$ cat config.mk
export PLATFORM = asap7
export DESIGN_NAME = div_seq_flat
export DESIGN_NICKNAME = d
export VERILOG_FILES = /design/src/rtl/div_seq_pkg.sv /design/src/rtl/div_seq_if.sv /design/src/rtl/div_seq_abs_neg.sv /design/src/rtl/div_seq.sv /design/src/flat_wrapper.sv
export SDC_FILE = /design/constraint.sdc
export NUM_CORES = 1
export LEC_CHECK = 0
export BUFFER_PORTS_ARGS = -buffer_cell BUFx3_ASAP7_75t_R
export CAP_MARGIN = 20
export CORE_MARGIN = 0.75
export CORE_UTILIZATION = 40
export CORNER = BC
export CTS_CLUSTER_DIAMETER = 8
export CTS_CLUSTER_SIZE = 24
export DETAILED_ROUTE_END_ITERATION = 8
export GPL_ROUTABILITY_DRIVEN = 1
export HOLD_SLACK_MARGIN = 12.0
export RECOVER_POWER = 25
export SYNTH_ARGS = -nofsm -noshare
export SYNTH_HDL_FRONTEND = slang
export SYNTH_SLANG_ARGS = --single-unit
$ cat constraint.sdc
# times in ps, capacitances in fF
create_clock -name clk -period 390 [get_ports clk]
set_input_delay 78 -clock clk [delete_from_list [all_inputs] [get_ports clk]]
set_output_delay 78 -clock clk [all_outputs]
set_load 0.5 [all_outputs]
$ cat src/rtl/div_seq_pkg.sv
// Shared ALU divider definitions: operand width, FSM states and the
// quotient value reported on divide-by-zero.
package div_seq_pkg;

  localparam int unsigned DATA_W = 32;
  localparam int unsigned CNT_W  = $clog2(DATA_W);

  typedef enum logic [1:0] {
    IDLE,
    RUN,
    FIX
  } state_e;

  localparam logic [DATA_W-1:0] DIV_ZERO_QUOT = '1;

endpackage

$ cat src/rtl/div_seq_if.sv
// Start/busy/done handshake and HI/LO result bus of the sequential divider.
interface div_seq_if;
  import div_seq_pkg::*;

  logic              start;
  logic [DATA_W-1:0] a;
  logic [DATA_W-1:0] b;
  logic              busy;
  logic              done;
  logic              div_by_zero;
  logic [DATA_W-1:0] cHI;
  logic [DATA_W-1:0] cLOW;

  // Control unit side: issues divides, consumes results.
  modport master (
    output start, a, b,
    input  busy, done, div_by_zero, cHI, cLOW
  );

  // Divider side.
  modport slave (
    input  start, a, b,
    output busy, done, div_by_zero, cHI, cLOW
  );

endinterface

$ cat src/rtl/div_seq_abs_neg.sv
// Combinational two's-complement conditional negate with one guard bit.
// With neg tied to the operand sign it yields the magnitude; the guard bit
// keeps |0x8000_0000| representable.
module abs_neg
  import div_seq_pkg::*;
(
  input  logic [DATA_W-1:0] x,
  input  logic              neg,
  output logic [DATA_W:0]   y
);

  logic [DATA_W:0] ext;

  // Sign-extend, then negate on request.
  always_comb begin
    ext = {x[DATA_W-1], x};
    y   = neg ? (~ext + 1'b1) : ext;
  end

endmodule

$ cat src/rtl/div_seq.sv
// Sequential 32-bit signed restoring divider, one quotient bit per cycle.
// HI = remainder (sign follows dividend), LO = quotient (truncating).
module div_seq
  import div_seq_pkg::*;
(
  input  logic       clk,
  input  logic       rst_n,
  div_seq_if.slave   bus
);

  state_e             state_q, state_d;
  logic               busy_q, busy_d;
  logic               done_q, done_d;
  logic               dbz_q, dbz_d;
  logic [DATA_W-1:0]  chi_q, chi_d;
  logic [DATA_W-1:0]  clow_q, clow_d;
  logic [CNT_W-1:0]   cnt_q, cnt_d;
  logic [DATA_W-1:0]  dvd_q, dvd_d;
  logic [DATA_W:0]    dvs_q, dvs_d;
  logic [DATA_W:0]    rem_q, rem_d;
  logic [DATA_W-1:0]  quo_q, quo_d;
  logic               sign_q_q, sign_q_d;
  logic               sign_r_q, sign_r_d;

  logic [DATA_W:0]    mag_a, mag_b, fix_quo, fix_rem;
  logic [DATA_W:0]    shifted;
  logic [DATA_W+1:0]  trial;
  logic               unused_bits;

  abs_neg u_mag_a (.x(bus.a),               .neg(bus.a[DATA_W-1]), .y(mag_a));
  abs_neg u_mag_b (.x(bus.b),               .neg(bus.b[DATA_W-1]), .y(mag_b));
  abs_neg u_fix_q (.x(quo_q),               .neg(sign_q_q),        .y(fix_quo));
  abs_neg u_fix_r (.x(rem_q[DATA_W-1:0]),   .neg(sign_r_q),        .y(fix_rem));

  // Remainder never exceeds |b| <= 2^31, so its top bit and the guard bits of
  // the fixup results are never needed.
  assign unused_bits = ^{fix_quo[DATA_W], fix_rem[DATA_W], rem_q[DATA_W]};

  // Next-state and datapath computation.
  always_comb begin
    state_d  = state_q;
    busy_d   = busy_q;
    done_d   = 1'b0;
    dbz_d    = dbz_q;
    chi_d    = chi_q;
    clow_d   = clow_q;
    cnt_d    = cnt_q;
    dvd_d    = dvd_q;
    dvs_d    = dvs_q;
    rem_d    = rem_q;
    quo_d    = quo_q;
    sign_q_d = sign_q_q;
    sign_r_d = sign_r_q;

    shifted = {rem_q[DATA_W-1:0], dvd_q[DATA_W-1]};
    trial   = {1'b0, shifted} - {1'b0, dvs_q};

    case (state_q)
      IDLE: begin
        // A start coinciding with the done pulse is ignored.
        if (bus.start && !done_q) begin
          sign_q_d = bus.a[DATA_W-1] ^ bus.b[DATA_W-1];
          sign_r_d = bus.a[DATA_W-1];
          dvd_d    = mag_a[DATA_W-1:0];
          dvs_d    = mag_b;
          quo_d    = '0;
          busy_d   = 1'b1;
          dbz_d    = 1'b0;
          if (bus.b == '0) begin
            // Park |a| in the remainder so the sign fixup restores a into HI.
            rem_d   = mag_a;
            cnt_d   = '0;
            state_d = FIX;
          end else begin
            rem_d   = '0;
            cnt_d   = CNT_W'(DATA_W - 1);
            state_d = RUN;
          end
        end
      end
      RUN: begin
        dvd_d = {dvd_q[DATA_W-2:0], 1'b0};
        if (!trial[DATA_W+1]) begin
          rem_d = trial[DATA_W:0];
          quo_d = {quo_q[DATA_W-2:0], 1'b1};
        end else begin
          rem_d = shifted;
          quo_d = {quo_q[DATA_W-2:0], 1'b0};
        end
        cnt_d = cnt_q - 1'b1;
        if (cnt_q == '0) begin
          state_d = FIX;
        end
      end
      FIX: begin
        chi_d   = fix_rem[DATA_W-1:0];
        clow_d  = (dvs_q == '0) ? DIV_ZERO_QUOT : fix_quo[DATA_W-1:0];
        dbz_d   = (dvs_q == '0);
        cnt_d   = '0;
        busy_d  = 1'b0;
        done_d  = 1'b1;
        state_d = IDLE;
      end
      default: begin
        state_d = IDLE;
        busy_d  = 1'b0;
      end
    endcase
  end

  // State and output registers.
  always_ff @(posedge clk or negedge rst_n) begin
    if (!rst_n) begin
      state_q  <= IDLE;
      busy_q   <= 1'b0;
      done_q   <= 1'b0;
      dbz_q    <= 1'b0;
      chi_q    <= '0;
      clow_q   <= '0;
      cnt_q    <= '0;
      dvd_q    <= '0;
      dvs_q    <= '0;
      rem_q    <= '0;
      quo_q    <= '0;
      sign_q_q <= 1'b0;
      sign_r_q <= 1'b0;
    end else begin
      state_q  <= state_d;
      busy_q   <= busy_d;
      done_q   <= done_d;
      dbz_q    <= dbz_d;
      chi_q    <= chi_d;
      clow_q   <= clow_d;
      cnt_q    <= cnt_d;
      dvd_q    <= dvd_d;
      dvs_q    <= dvs_d;
      rem_q    <= rem_d;
      quo_q    <= quo_d;
      sign_q_q <= sign_q_d;
      sign_r_q <= sign_r_d;
    end
  end

  assign bus.busy        = busy_q;
  assign bus.done        = done_q;
  assign bus.div_by_zero = dbz_q;
  assign bus.cHI         = chi_q;
  assign bus.cLOW        = clow_q;

endmodule

$ cat src/flat_wrapper.sv
// flat-port wrapper written by rule: the top's interface ports become plain ports
module div_seq_flat import div_seq_pkg::*;
  (clk, rst_n, bus_start, bus_a, bus_b, bus_busy, bus_done, bus_div_by_zero, bus_cHI, bus_cLOW);
  div_seq_if bus_i ();
  input  logic clk;
  input  logic rst_n;
  input wire logic [$bits(bus_i.start)-1:0] bus_start;
  input wire logic [$bits(bus_i.a)-1:0] bus_a;
  input wire logic [$bits(bus_i.b)-1:0] bus_b;
  output wire logic [$bits(bus_i.busy)-1:0] bus_busy;
  output wire logic [$bits(bus_i.done)-1:0] bus_done;
  output wire logic [$bits(bus_i.div_by_zero)-1:0] bus_div_by_zero;
  output wire logic [$bits(bus_i.cHI)-1:0] bus_cHI;
  output wire logic [$bits(bus_i.cLOW)-1:0] bus_cLOW;
  assign bus_i.start = bus_start;
  assign bus_i.a = bus_a;
  assign bus_i.b = bus_b;
  assign bus_busy = bus_i.busy;
  assign bus_done = bus_i.done;
  assign bus_div_by_zero = bus_i.div_by_zero;
  assign bus_cHI = bus_i.cHI;
  assign bus_cLOW = bus_i.cLOW;
  div_seq u_core (.clk(clk), .rst_n(rst_n), .bus(bus_i));
endmodule
# --- Word level (Yosys, flattened, before mapping) ---
# Cells that the tools add are included.
classes:
  add_sub_neg: 6
  eq_ne: 4
  mux: 26
  bitwise_logic: 6
  reduce_logical: 15
ops:
  columns: ["cell", "count"]
  rows:
  - ["$mux W32", 9]
  - ["$pmux W32 S2", 3]
  - ["$add A32 B1 Y32 const B", 3]
  - ["$not A32 Y32", 3]
  - ["$sub A33 B33 Y34", 1]
  - ["$add A33 B1 Y33 const B", 1]
  - ["$logic_not A33 Y1", 1]
  - ["$mux W33", 1]
  - ["$not A33 Y33", 1]
  - ["$logic_not A32 Y1", 1]
  - ["$pmux W5 S3", 1]
  - ["$reduce_and A2 Y1", 6]
  - ["$mux W5", 2]
  - ["$mux W2", 3]
  - ["$logic_not A5 Y1", 1]
  - ["$sub A5 B1 Y5 const B", 1]
  - ["$mux W1", 4]
  - ["$ne A2 B1 Y1 const B", 2]
  - ["$pmux W1 S2", 2]
  - ["$pmux W2 S2", 1]
  - ["$reduce_bool A2 Y1", 2]
  - ["$reduce_bool A3 Y1", 1]
  - ["$eq A2 B1 Y1 const B", 1]
  - ["$eq A2 B2 Y1 const B", 1]
  - ["5 further kinds", 5]
totals:
  regBits: 205
  inputBits: 67
  out_inout_bits: 67
  elab_cells: 70

# --- Longest topological paths before layout ---
logic_depth:
  ltp_word: 6
  mapped_depth: 13
  depth_no_buf: 12

# --- By module ---
# From an unflattened synthesis, not the netlist that was laid out.
unflattened:
  cells_unflattened: 1743
  area_unflattened_um2: 232.216
modules_own_cells:
  columns: ["mod", "n_inst", "cells_per_inst", "area_per_inst_um2", "seq_area_each_um2"]
  rows:
  - ["div_seq", 1, 1311, 182.702, 77.711]
  - ["abs_neg", 4, 108, 12.378, 0.000]

# --- Least setup slack after synthesis ---
# OpenSTA, ideal clock, no wires.
synth_path:
  path_kind: "input -> register"
  start: "input port bus_b[3]"
  end: "register u_core.rem_q[31]"
  setup_ps: 15.2
  arrival_time_ps: 393.2
  required_time_ps: 374.8
  slack_ps: -18.5
  stages: 12
  n_path_buf: 2
  path_cell_list: "OR5x1 -> OR5x1 -> OR5x1 -> OR3x1 -> OR5x1 -> BUFx3 -> OR2x2 -> BUFx6f -> OR2x2 -> AND4x1 -> AO221x1 -> AOI21x1"
synth_between:
  elab_chain_len: 4
synth_rtl:
  columns: ["item", "line_no", "source"]
  rows:
  - ["start, declared", "flat_wrapper.sv:9", "input wire logic [$bits(bus_i.b)-1:0] bus_b;"]
  - ["$logic_not A32 Y1", "div_seq.sv:69", "if (bus.b == '0) begin"]
  - ["$mux W32", "div_seq.sv:69", null]
  - ["$mux W32", "div_seq.sv:61", "if (bus.start && !done_q) begin"]
  - ["$pmux W32 S2", "div_seq.sv:58", "case (state_q)"]
  - ["end signal, assigned", "div_seq.sv:137", "rem_q <= rem_d;"]
  - ["end, declared", "div_seq.sv:20", "logic [DATA_W:0] rem_q, rem_d;"]
# Every way passes these cells. The select of a mux whose other input is x is not followed.
# A chain may end at the register's enable or synchronous reset.

# --- Worst setup path after layout ---
layout_path:
  start: "register u_core.rem_q[3]"
  end: "register u_core.rem_q[16]"
layout_between:
  elab_chain_len: 3
layout_rtl:
  columns: ["item", "line_no", "source"]
  rows:
  - ["$sub A33 B33 Y34", "div_seq.sv:56", "trial = {1'b0, shifted} - {1'b0, dvs_q};"]
  - ["$mux W32", "div_seq.sv:83", "if (!trial[DATA_W+1]) begin"]
  - ["$pmux W32 S2", "div_seq.sv:58", null]
# Every way passes these cells.

==> impl_metrics.json <==
{
  "p_total_mw": 7.25,
  "routed_wl_um": 5310,
  "outcome": "complete, no violations",
  "synth_area_leaders": "DFFASRHQNx1, XNOR2x2, AO21x1",
  "synth_most_common_cell": "DFFASRHQNx1",
  "rows": 86,
  "vias": 16100,
  "die_w_um": 25.0,
  "cts_inserted_buffers": 21,
  "synth_ff_type": "DFFASRHQNx1",
  "ys_seq_elements": 204,
  "area_growth_pct": 14.1,
  "synth_cell_types": 41,
  "hpwl_um": 4080,
  "clock_latency_ps": 70,
  "design_area_um2": 252,
  "critical_path_class": "flop to flop",
  "tightestPinTransition_ps": 267,
  "final_max_slew_viol_count": 0,
  "cp.arrival_ps": 420,
  "fmax_mhz": 2710,
  "startpoint_type": "flop",
  "grt_max_degree": 69,
  "hold_buffers": 0,
  "grt_pass1_wl_um": 7980,
  "crit_chain": "XOR2x2, OR4x1, AO31x2, NAND2x1, AOI211x1, OAI21x1, AO21x1, BUFx3, AND2x2, XNOR2x2, AO221x1",
  "finalHoldViolCount": 0,
  "grt.overflow.total": 0,
  "wl_per_cell_um": 2.55,
  "yosys-top-cells-count": "DFFASRHQNx1, AO21x1, INVx1",
  "r2r_start": "u_core.rem_q[3]$_DFFE_PN0P_",
  "clk_pin_slew_ps": 11,
  "finalCriticalPeriod_ps": 369,
  "clock_sinks": 204,
  "critPathMaxStageDelay_ps": 64,
  "grt_usage_pct": 10.1,
  "fin_nets": 1961,
  "worst_setup_path_end_kind": "flop",
  "hold_depth": 3,
  "rsz0062_at_grt": "false",
  "num_antenna_cells": 0,
  "power_leakage_nw": 142,
  "place_congestion": 0.592,
  "holdPathEnd": "u_core.dvs_q[7]$_DFFE_PN0P_",
  "synth_top_area_cell": "DFFASRHQNx1",
  "synth_cells": 1599,
  "ant_nets": 0,
  "postCtsSetupRepairBufs": 0,
  "place_area_um2": 243,
  "grt_pass1_vias": 14200,
  "cts_root_buffer": "BUFx8",
  "p_per_area_nw_per_um2": 28700,
  "ir_drop_uv": 8050,
  "drtIter0Drc": 447,
  "die_area_um2": 626,
  "htreeDepth": 1,
  "ys_seq_area_share_pct": 35.0,
  "io_buffers": 133,
  "initial_core_util_pct": 40.5,
  "worstHoldStart": "bus_b[7]",
  "yosys_warnings": 1,
  "layout-drive-gt1-share_pct": 36.3,
  "viasPerCell": 7.73,
  "post-route-util_pct": 46.3,
  "hold_class": "input port to flop",
  "fin_skew_ps": 7.25,
  "dieHeight_um": 25.0,
  "wl_m3_um": 2670,
  "max-clock-path-buffers": 3,
  "rrSetupSlack_ps": 21,
  "period_share_pct": 94.6,
  "finalSetupViolCount": 0,
  "drv_cap": 0,
  "critPathRequiredTime_ps": 441,
  "synth.avg_cell_area_um2": 0.138,
  "reg2regPathDepth": 11,
  "netlist_area_um2": 221,
  "cts_tree": "done",
  "critical_path.max_fanout": 24,
  "drc_errors": 0,
  "wl_m2_um": 2040,
  "dr.pass1.iters": 4,
  "maxUsedRoutingLayer": "M5",
  "synth.top_cell.area_share_pct": 35.0,
  "slew_headroom_pct": 16.6,
  "wl_m4_um": 502,
  "cp_slowest_cell": "DFFASRHQNx1",
  "cts_resized": 0,
  "synthArstFlopShare_pct": 100,
  "coreArea_um2": 545,
  "pin_count": 134,
  "r2r_end": "u_core.rem_q[16]$_DFFE_PN0P_"
}
[flip-flops by register name (all words and copies together) (netlist names)]
| signal | count |
|---|---|
| u_core.cnt_q | 5 |
| u_core.sign_r_q | 1 |
| u_core.dvd_q | 32 |
| u_core.dvs_q | 32 |
| u_core.bus.cLOW | 32 |
| u_core.bus.done | 1 |
| u_core.quo_q | 32 |
| u_core.bus.div_by_zero | 1 |
| u_core.state_q | 2 |
| u_core.sign_q_q | 1 |
| u_core.bus.cHI | 32 |
| u_core.bus.busy | 1 |
| u_core.rem_q | 32 |
[cell usage in the layout, fill, tap and decap left out, drive strengths merged, types with 10 or more instances in the layout]
master and instances:
AND4 25, XNOR2 143, NOR2 23, AO221 15
OR4 16, AO21 155, OR3 43, OA211 17
AOI21 34, OA21 97, AOI22 59, AO22 10
OAI21 28, DFFASRHQN 204, XOR2 38, AND2 95
TIEHI 204, AND3 72, OR5 11, MAJ 12
NAND2 101, INV 152, OAI22 38, OR2 43
BUF 213
[logic make-up after synthesis]
| kind of cell | after synthesis | share of synthesized area [%] |
|---|---|---|
| DFF | 204 | 35.0 |
| buffers and inverters | 264 | 6.85 |
| and+or+nand+nor | 445 | 18.4 |
| other | 1 | 0.0198 |
| xor gates and xnor gates | 181 | 13.1 |
| adders and majority gates | 13 | 0.804 |
| AOI/OAI and AO/OA | 491 | 25.8 |
[through the flow]
| stage | setup TNS, ps | std cells | hold WS (ps) | setup WS, ps |
|---|---|---|---|---|
| global route | 0 | 2080 | 28.4 | 13.8 |
| global placement | 0 | 2042 | 37.9 | 15.1 |
| detailed placement | 0 | 2042 | 38.4 | 15.5 |
| floorplan | -4.83 | 1802 | 37.2 | -4.83 |
| finish | 0 | 2080 | 32.7 | 21.1 |
| CTS | 0 | 2080 | 25.9 | 28.2 |
[power breakdown]
group          leakage [nW]  internal, mW  switching, mW
Sequential             23.6          1.26          0.423
Combinational           110          2.52           2.13
Clock                  8.07         0.522          0.391
Total                   142          4.30           2.94
[worst max-delay path by stage]
stage                     depth (start not counted)  slack [ps]                   startpoint                            to
after detailed placement                         11          16                    bus_a[10]  u_core.rem_q[31]$_DFFE_PN0P_
after CTS                                        11          28  u_core.rem_q[3]$_DFFE_PN0P_  u_core.rem_q[16]$_DFFE_PN0P_
after global routing                             11          14  u_core.dvs_q[3]$_DFFE_PN0P_  u_core.rem_q[16]$_DFFE_PN0P_
after floorplan                                  12          -5                     bus_b[0]  u_core.rem_q[31]$_DFFE_PN0P_
final                                            11          21  u_core.rem_q[3]$_DFFE_PN0P_  u_core.rem_q[16]$_DFFE_PN0P_
after global placement                           11          15                    bus_a[10]  u_core.rem_q[31]$_DFFE_PN0P_
[routing by layer]
| metal | track usage (%) | vias up |
|---|---|---|
| M5 | 1.60 | 0 |
| M2 | 24.5 | 9171 |
| M1 | - | 5903 |
| M4 | 1.90 | 123 |
| M6 | 0 | 0 |
| M3 | 21.1 | 882 |
| M7 | 0 | - |
[final cells by class]
cell class / count / area, um2
clock buffer: 25 / 6.85
sequential: 204 / 77.3
fill: 2812 / 293
inverter: 144 / 6.30
clock inverter: 13 / 2.46
tie: 204 / 8.92
timing repair buffer: 188 / 16.8
tap: 172 / 5.02
multi-input combinational: 1130 / 129
[critical path: cells and delay by family, from the launching register on]
family | cells | cell delay (ps)
flip-flops | 1 | 64
XOR/XNOR | 2 | 50
buffers and inverters | 1 | 27
AND/OR/NAND/NOR | 3 | 65
AO/OA/AOI/OAI | 5 | 127
Power figures use the tool's default switching activity.
